## src/rtl/uart_rx_ctrl.sv

```systemverilog
// RX-domain controller for the uArtRx receiver: quiet-line baud switching, show-ahead byte FIFO, overrun flag.
// Optional stale-data timeout is built when FRAME_TIMEOUT_EN is defined; otherwise timeout is tied to 0.
module uart_rx_ctrl #(
  parameter int         DEPTH          = 4,
  parameter logic [1:0] DEFAULT_BAUD   = 2'd3,
  parameter int         IDLE_CYCLES    = 16,
  parameter int         RST_CYCLES     = 2,
  parameter int         TIMEOUT_CYCLES = 1024
) (
  input  logic                   clkRx,
  input  logic                   reset,
  input  logic                   serialInput,
  input  logic                   rxBusy,
  input  logic                   rxByteValid,
  input  logic [7:0]             rxData,
  output logic [1:0]             baudRate,
  output logic                   rxReset,
  input  logic                   cfgWrite,
  input  logic [1:0]             cfgBaud,
  output logic                   cfgPending,
  output logic                   outValid,
  output logic [7:0]             outData,
  input  logic                   outReady,
  output logic [$clog2(DEPTH):0] fifoCount,
  output logic                   overrun,
  input  logic                   clearErr,
  output logic                   timeout
);
  localparam int AW = $clog2(DEPTH);
  localparam int IW = $clog2(IDLE_CYCLES) + 1;
  localparam int RW = $clog2(RST_CYCLES) + 1;
  localparam logic [IW-1:0] IDLE_LAST = IW'(IDLE_CYCLES - 1);
  localparam logic [RW-1:0] RST_LAST  = RW'(RST_CYCLES - 1);
  localparam logic [AW:0]   FULL_CNT  = (AW + 1)'(DEPTH);

  if ((DEPTH < 2) || ((DEPTH & (DEPTH - 1)) != 0) || (IDLE_CYCLES < 1) ||
      (RST_CYCLES < 1) || (TIMEOUT_CYCLES < 1)) begin : g_bad_param
    $error("uart_rx_ctrl: illegal parameter value");
  end

  typedef enum logic [1:0] {RUN, PEND, SWITCH} state_e;

  state_e        state_q;
  logic [1:0]    baud_q, pend_q;
  logic          rx_rst_q, cfg_pend_q, sw_req_q;
  logic [IW-1:0] idle_q;
  logic [RW-1:0] rst_cnt_q;
  logic          quiet;

  assign quiet = serialInput && !rxBusy;

  always_ff @(posedge clkRx or posedge reset) begin
    if (reset) begin
      state_q    <= RUN;
      baud_q     <= DEFAULT_BAUD;
      pend_q     <= DEFAULT_BAUD;
      rx_rst_q   <= 1'b0;
      cfg_pend_q <= 1'b0;
      sw_req_q   <= 1'b0;
      idle_q     <= '0;
      rst_cnt_q  <= '0;
    end else begin
      unique case (state_q)
        RUN: begin
          if (cfgWrite && (cfgBaud != baud_q)) begin
            pend_q     <= cfgBaud;
            cfg_pend_q <= 1'b1;
            idle_q     <= '0;
            state_q    <= PEND;
          end
        end
        PEND: begin
          if (cfgWrite && (cfgBaud == baud_q)) begin
            cfg_pend_q <= 1'b0;
            idle_q     <= '0;
            state_q    <= RUN;
          end else begin
            if (cfgWrite) pend_q <= cfgBaud;
            if (!quiet) begin
              idle_q <= '0;
            end else if (idle_q == IDLE_LAST) begin
              // A write landing on the switch cycle is the one applied.
              baud_q    <= cfgWrite ? cfgBaud : pend_q;
              rx_rst_q  <= 1'b1;
              rst_cnt_q <= '0;
              idle_q    <= '0;
              sw_req_q  <= 1'b0;
              state_q   <= SWITCH;
            end else begin
              idle_q <= idle_q + 1'b1;
            end
          end
        end
        SWITCH: begin
          if (cfgWrite) pend_q <= cfgBaud;
          if (rst_cnt_q == RST_LAST) begin
            rx_rst_q <= 1'b0;
            idle_q   <= '0;
            sw_req_q <= 1'b0;
            if ((cfgWrite || sw_req_q) && ((cfgWrite ? cfgBaud : pend_q) != baud_q)) begin
              cfg_pend_q <= 1'b1;
              state_q    <= PEND;
            end else begin
              cfg_pend_q <= 1'b0;
              state_q    <= RUN;
            end
          end else begin
            rst_cnt_q <= rst_cnt_q + 1'b1;
            if (cfgWrite) sw_req_q <= 1'b1;
          end
        end
        default: state_q <= RUN;
      endcase
    end
  end

  assign baudRate   = baud_q;
  assign rxReset    = rx_rst_q;
  assign cfgPending = cfg_pend_q;

  logic [7:0]    mem_q [DEPTH];
  logic [AW-1:0] wr_q, rd_q;
  logic [AW:0]   cnt_q;
  logic          ovr_q;
  logic          full, push_req, push, pop;

  assign full     = (cnt_q == FULL_CNT);
  assign push_req = rxByteValid && (state_q != SWITCH);
  assign pop      = outValid && outReady;
  // A pop frees the slot in the same cycle, so a full FIFO still accepts a byte.
  assign push     = push_req && (!full || pop);

  assign outValid  = (cnt_q != '0);
  assign outData   = outValid ? mem_q[rd_q] : 8'h00;
  assign fifoCount = cnt_q;
  assign overrun   = ovr_q;

  always_ff @(posedge clkRx) begin
    if (push) mem_q[wr_q] <= rxData;
  end

  always_ff @(posedge clkRx or posedge reset) begin
    if (reset) begin
      wr_q  <= '0;
      rd_q  <= '0;
      cnt_q <= '0;
      ovr_q <= 1'b0;
    end else begin
      if (push) wr_q <= wr_q + 1'b1;
      if (pop)  rd_q <= rd_q + 1'b1;
      if (push && !pop)      cnt_q <= cnt_q + 1'b1;
      else if (pop && !push) cnt_q <= cnt_q - 1'b1;
      if (push_req && full && !pop) ovr_q <= 1'b1;
      else if (clearErr)            ovr_q <= 1'b0;
    end
  end

`ifdef FRAME_TIMEOUT_EN
  localparam int TW = $clog2(TIMEOUT_CYCLES) + 1;
  localparam logic [TW-1:0] TO_LAST = TW'(TIMEOUT_CYCLES - 1);

  logic [TW-1:0] tcnt_q;
  logic          tout_q;

  always_ff @(posedge clkRx or posedge reset) begin
    if (reset) begin
      tcnt_q <= '0;
      tout_q <= 1'b0;
    end else if (push || pop || !outValid) begin
      tcnt_q <= '0;
      tout_q <= 1'b0;
    end else begin
      if (tcnt_q != TO_LAST) tcnt_q <= tcnt_q + 1'b1;
      tout_q <= (tcnt_q == TO_LAST) || ((tcnt_q + 1'b1) == TO_LAST);
    end
  end

  assign timeout = tout_q;
`else
  assign timeout = 1'b0;
`endif

endmodule

```

## config.mk

```make
export PLATFORM = asap7
export DESIGN_NAME = uart_rx_ctrl
export DESIGN_NICKNAME = d
export VERILOG_FILES = /design/src/rtl/uart_rx_ctrl.sv
export SDC_FILE = /design/constraint.sdc
export NUM_CORES = 1
export LEC_CHECK = 0
export ABC_AREA = 1
export BUFFER_PORTS_ARGS = -buffer_cell BUFx2_ASAP7_75t_R
export CORE_ASPECT_RATIO = 0.6
export CORE_MARGIN = 2.5
export CORE_UTILIZATION = 50
export CORNER = TC
export CTS_CLUSTER_DIAMETER = 25
export DETAILED_ROUTE_END_ITERATION = 7
export HOLD_SLACK_MARGIN = 3.0
export PLACE_DENSITY = 0.73
export REMOVE_ABC_BUFFERS = 1
export SYNTH_ARGS = -nofsm -noshare
export SYNTH_HDL_FRONTEND = slang
export SYNTH_SLANG_ARGS = --single-unit
export TNS_END_PERCENT = 50
```

## constraint.sdc

```tcl
# times in ps, capacitances in fF
create_clock -name clkRx -period 237 [get_ports clkRx]
set_input_delay 35.55 -clock clkRx [delete_from_list [all_inputs] [get_ports clkRx]]
set_output_delay 35.55 -clock clkRx [all_outputs]
set_load 2 [all_outputs]
```

Yosys cells after proc, flatten, opt, wreduce, memory -nomap -nowiden
Memory sizes are Yosys's and may differ from the RTL's.
Index checks and enable logic that the tools add are counted.
{"block": "classes", "add_sub_neg": 6, "n_reduce_logical": 31, "n_bitwise": 1, "n_mux": 45, "eq_ne": 19}
{"operator": "2-to-1 mux 5 bit", "count": 5}
{"operator": "2-to-1 mux 2 bit", "count": 12}
{"operator": "2-to-1 mux 1 bit", "count": 18}
{"operator": "inequality test 2 bit (second input constant)", "count": 8}
{"operator": "one-hot mux 5 bit (3 select lines)", "count": 1}
{"operator": "AND reduction 5 bit", "count": 3}
{"operator": "one-hot mux 2 bit (3 select lines)", "count": 2}
{"operator": "AND reduction 4 bit", "count": 3}
{"operator": "logical AND 1 bit", "count": 11}
{"operator": "inequality test 3 bit (second input constant)", "count": 3}
{"operator": "2-to-1 mux 8 bit", "count": 1}
{"operator": "adder 2 x 1 -> 2 bit (second input constant)", "count": 3}
{"operator": "2-to-1 mux 3 bit", "count": 2}
{"operator": "AND reduction 3 bit", "count": 2}
{"operator": "nonzero test 2 bit", "count": 3}
{"operator": "nonzero test 3 bit", "count": 2}
{"operator": "adder 5 x 1 -> 5 bit (second input constant)", "count": 1}
{"operator": "== test 5 x 4 -> 1 bit (second input constant)", "count": 1}
{"operator": "== test 2 x 1 -> 1 bit (second input constant)", "count": 2}
{"operator": "zero test 1 bit", "count": 4}
{"operator": "inequality test 2 bit", "count": 2}
{"operator": "one-hot mux 1 bit (2 select lines)", "count": 2}
{"operator": "one-hot mux 2 bit (2 select lines)", "count": 1}
{"operator": "adder 3 x 1 -> 3 bit (second input constant)", "count": 1}
{"operator": "8 further kinds", "count": 9}
{"block": "totals", "in_bits": 18, "register_bits": 24, "memories": 1, "ramBits": 32}
{"name": "mem_q", "words": 4, "word_bits": 8, "read_ports": 1, "rd_clocked_by_memory_dff": 0, "write_ports": 1, "line_no": "121", "source": "logic [7:0] mem_q [DEPTH];"}

Depth between registers and ports, before layout
{"block": "depth", "ltp_word": 8, "depth_mapped": 9, "depth_no_buf": 9}

Least setup slack after synthesis
OpenSTA, ideal clock, no wires.
{"block": "synth_timing", "kind": "register -> register", "from": "register cnt_q[0], in the netlist fifoCount[0]", "to": "memory mem_q[1][0]", "required_time_ps": 216.7, "arrival_time_ps": 252.3, "setup_ps": 20.3, "setup_slack_ps": -35.6, "path_stages_with_launch": 10, "cell_sequence": "DFFASRHQNx1 NAND2x2 INVx3 NAND2x2 NAND2x2 INVx4 AND3x1 BUFx6f NAND2x1 NAND2x2"}
{"block": "synth_between", "elab_chain_len": 6, "word_cells_on_any_way": 8, "classes_between": "eq/ne (1); mux (2); reduce/logical (5)"}
{"item": "start, declared", "line_no": "123", "source": "logic [AW:0] cnt_q;"}
{"item": "start signal, assigned", "line_no": "151", "source": "if (push && !pop) cnt_q <= cnt_q + 1'b1;"}
{"item": "start signal, assigned", "line_no": "152", "source": "else if (pop && !push) cnt_q <= cnt_q - 1'b1;"}
{"item": "== test 3 bit or nonzero test 3 bit (tied branches)", "line_no": "127, 133"}
{"item": "zero test 1 bit or logical AND 1 bit (tied branches)", "line_no": "131, 129"}
{"item": "logical OR 1 bit (*)", "line_no": "131", "source": "assign push = push_req && (!full || pop);"}
{"item": "logical AND 1 bit (*)", "line_no": "131"}
{"item": "2-to-1 mux 1 bit (*)", "line_no": "139", "source": "if (push) mem_q[wr_q] <= rxData;"}
{"item": "2-to-1 mux 1 bit (implied by the code) (*)", "line_no": "139"}
{"item": "end, declared", "line_no": "121"}
Every way passes the cells marked *; elsewhere a longest branch is shown, timed or not.

Final worst setup path
{"block": "layout_timing", "from": "register rd_q[1]", "to": "output outData[5]"}
{"block": "layout_between", "elab_chain_len": 2}
{"item": "start, declared", "line_no": "122", "source": "logic [AW-1:0] wr_q, rd_q;"}
{"item": "start signal, assigned", "line_no": "150", "source": "if (pop) rd_q <= rd_q + 1'b1;"}
{"item": "memory read (4 x 8 bit)"}
{"item": "2-to-1 mux 8 bit", "line_no": "134", "source": "assign outData = outValid ? mem_q[rd_q] : 8'h00;"}
{"item": "end, declared", "line_no": "22", "source": "output logic [7:0] outData,"}
No other way between the ends.

==> flow_metrics.py <==
metrics = {
    "logic_synthesis": {
        "synth_cell_types": 32,
        "syn_inst": 405,
        "yosysWarnings": 1,
        "synth.top_cells.by_area": "DFFHQNx1 19%, NAND2x1 19%, DFFASRHQNx1 18%, OAI21x1 6.1%, AO21x1 5.8%",
        "synth_top_cell_by_area": "DFFHQNx1",
        "synth_flop_cell": "DFFHQNx1",
        "ys_seq_area_frac": 0.370,
        "ys_ff_latch": 56,
        "synth_area_sq_um": 49.8,
        "synth_common_cells": "106 x NAND2x1, 64 x INVx1, 33 x AO21x1",
        "synthArstFlopShare": 0.429,
        "syn_area_per_cell_sq_um": 0.123,
        "synth_top_area_share": 0.187,
        "synth_most_common_cell": "NAND2x1",
    },
    "worst_hold_path": {
        "hold_path.class": "input port to flop",
    },
    "clock_tree": {
        "numCtsBuffers": 5,
        "clockRootBuffer": "BUFx4",
        "cts_sinks": 56,
        "cts_tree": "built",
        "cts.htree.levels": 2,
        "clk_pin_slew_ps": 29,
        "clockBufferDepth": 2,
        "worstSkewPairLatency_ps": 60,
    },
    "layout": {
        "fillers": 483,
        "diodes": 0,
        "final_cell_area_sq_um": 63.2,
        "seq_area_sq_um": 18.4,
        "multi_input_area_sq_um": 28.5,
        "postLayoutCoreUtil": 0.678,
        "syn_to_final_growth_pct": 26.9,
        "finalNetCount": 539,
        "drive_gt1_frac": 0.366,
    },
    "routing": {
        "vias_per_cell": 6.27,
        "dr_wl_m3_um": 448,
        "wl_m4_um": 96,
        "dr.pass1.iters": 2,
        "wl_m2_um": 448,
        "vias": 3614,
        "wire_per_inst_um": 1.77,
        "drt_iter0_markers": 66,
        "drc": 0,
        "wirelength_um": 1020,
        "ant_nets": 0,
    },
    "worst_setup_path": {
        "crit_type": "flop to output pin",
        "cp_max_fo": 7,
        "path_cells": "INVx2, BUFx6f, AO21x1, AO21x1, AOI21x1, BUFx3",
        "end_kind": "output pin",
        "cpLargestDelayFamily": "flip-flops",
        "cp-start-kind": "flop",
        "slowest_stage": "DFFASRHQNx1",
        "critPathMostFrequentCell": "AO21x1",
        "critPathBufInv": 3,
        "crit_required_ps": 201,
        "cp.arrival_ps": 253,
        "slowest_delay_ps": 71,
    },
    "sta": {
        "finClkSkew_ps": 3.99,
        "slew_headroom": 0.718,
        "fin_ws_ps": -52.0,
        "fin_crit_sh": 1.22,
        "fmax_ghz": 3.46,
        "rsz0062_at_grt": "yes",
        "slew_violations": 0,
        "period_minus_slack_ps": 289,
        "setup_viol_count_final": 48,
        "fin_hold_ws_ps": 5.71,
        "hold_viol_final": 0,
        "worst_pin_slew_ps": 90.2,
        "tns_ps": -820,
    },
    "floorplanning": {
        "dieArea_sq_um": 228,
        "die_h_um": 12.7,
        "io_pins": 36,
        "core_sq_um": 93.3,
        "row_count": 27,
        "start_util": 0.534,
        "die_w_um": 17.9,
    },
    "grt": {
        "grt_busiest_layer": "M2",
        "grt_use_total": 0.0545,
        "use_m2": 0.135,
        "grt.m4_usage": 0.0179,
        "grt_max_degree": 17,
        "grt_pass1_vias": 3285,
        "grt_pass1_wl_um": 1620,
        "overflow": 0,
        "m3_usage": 0.0998,
    },
    "status": {
        "violations": "negative setup slack",
        "outcome": "finished, violations left",
    },
    "placement": {
        "gp_congestion": 0.556,
        "pre_cts_ws_ps": -8.25,
        "hpwlAfterDp_um": 773,
        "io_buffers": 34,
        "dpl_cell_area_sq_um": 57.8,
    },
    "pwr": {
        "ir_worst_vdd_uv": 7460,
        "powerDensity_nw_per_um2": 27300,
        "p_leak_nw": 52.0,
    },
    "flow_run": {
        "drv_cap": 0,
    },
}
[cells by family (layout without fill, tap and decap cells)]
logic type	after synthesis	in the layout	share of synthesized area
DFF	56	56	0.370
AOI/OAI and AO/OA	87	87	0.185
and+or+nand+nor	165	165	0.314
other	2	25	0.00176
xor gates and xnor gates	11	11	0.0354
buffers and inverters	84	178	0.0945
[placed cells by master (no fill, tap or decap), types with 2 or more instances in the layout]
cell / n
DFFASRHQNx1: 24
INVx2: 8
NOR2x1: 20
INVx4: 2
NAND2x1: 78
BUFx6f: 16
OR3x1: 7
AOI21x1: 17
BUFx3: 53
OA21x2: 6
AO22x1: 2
XOR2x2: 9
INVx3: 3
XNOR2x2: 2
INVx1: 57
NAND2x2: 41
AO21x1: 33
NOR2x2: 4
DFFHQNx1: 32
BUFx4: 5
TIEHIx1: 24
NOR3x1: 3
AND2x2: 5
AND3x1: 3
OAI21x1: 26
BUFx2: 31
[sequential cells by signal, indices dropped and copies added, names as in the netlist, 2 cells and up]
| register | flops |
|---|---|
| fifoCount | 3 |
| state_q | 2 |
| rst_cnt_q | 2 |
| baudRate | 2 |
| wr_q | 2 |
| rd_q | 2 |
| pend_q | 2 |
| mem_q | 32 |
| idle_q | 5 |
[power by group]
group / internal [W] / total [W] / leakage, nW / switching, W
registers: 0.000447 / 0.000511 / 11.5 / 0.0000638
logic: 0.000503 / 0.00106 / 39.4 / 0.000555
clock network: 0.0000657 / 0.000155 / 1.12 / 0.0000898
total: 0.00102 / 0.00172 / 52.0 / 0.000709
[area by class of cell]
type                    count  share of cell area
flip-flops and latches     56               0.291
multi-input cells         263               0.450
tie cells                  25              0.0173
inverters                  69              0.0519
clock inverters             1             0.00115
well taps                  54              0.0249
repair buffers            101               0.150
clock buffers               7              0.0131
[per-layer routing]
metal,vias to the layer above,share of wire
M7,-,0
M6,0,0
M5,0,0.025
M4,34,0.094
M3,175,0.44
M2,1961,0.44
M1,1444,-
[final timing paths]
check	from	end	slack, ps	cells past startpoint
worst max register to register	fifoCount[1]	mem_q[2][7]	-18	9
min in group asynchronous	reset	state_q[0]	6	3
max in group asynchronous	reset	idle_q[2]	160	4
worst min register to register	rst_cnt_q[1]	rst_cnt_q[1]	54	1
worst min-delay path	rxData[7]	mem_q[2][7]	6	3
worst max-delay path	rd_q[1]	outData[5]	-52	6
[worst min-delay path: stages]
cell     delay [ps]
BUFx2            23
NAND2x2          15
NAND2x1           8
[per-stage QoR]
stage / std cells / power (W)
after global routing: 576 / 0.00179
after global placement: 545 / 0.00141
after CTS: 573 / 0.00169
after floorplan: 413 / 0.00118
after detailed placement: 545 / 0.00143
final: 576 / 0.00172
[repair_timing]
item,in CTS,in global routing
endpoints found under the setup margin,52,61
setup buffers,7,4
gates resized for setup,50,19
pin swaps,6,8
hold buffers,10,0
hold endpoints to repair,34,0
gates cloned,3,0
(Power assumes the default switching activity.)
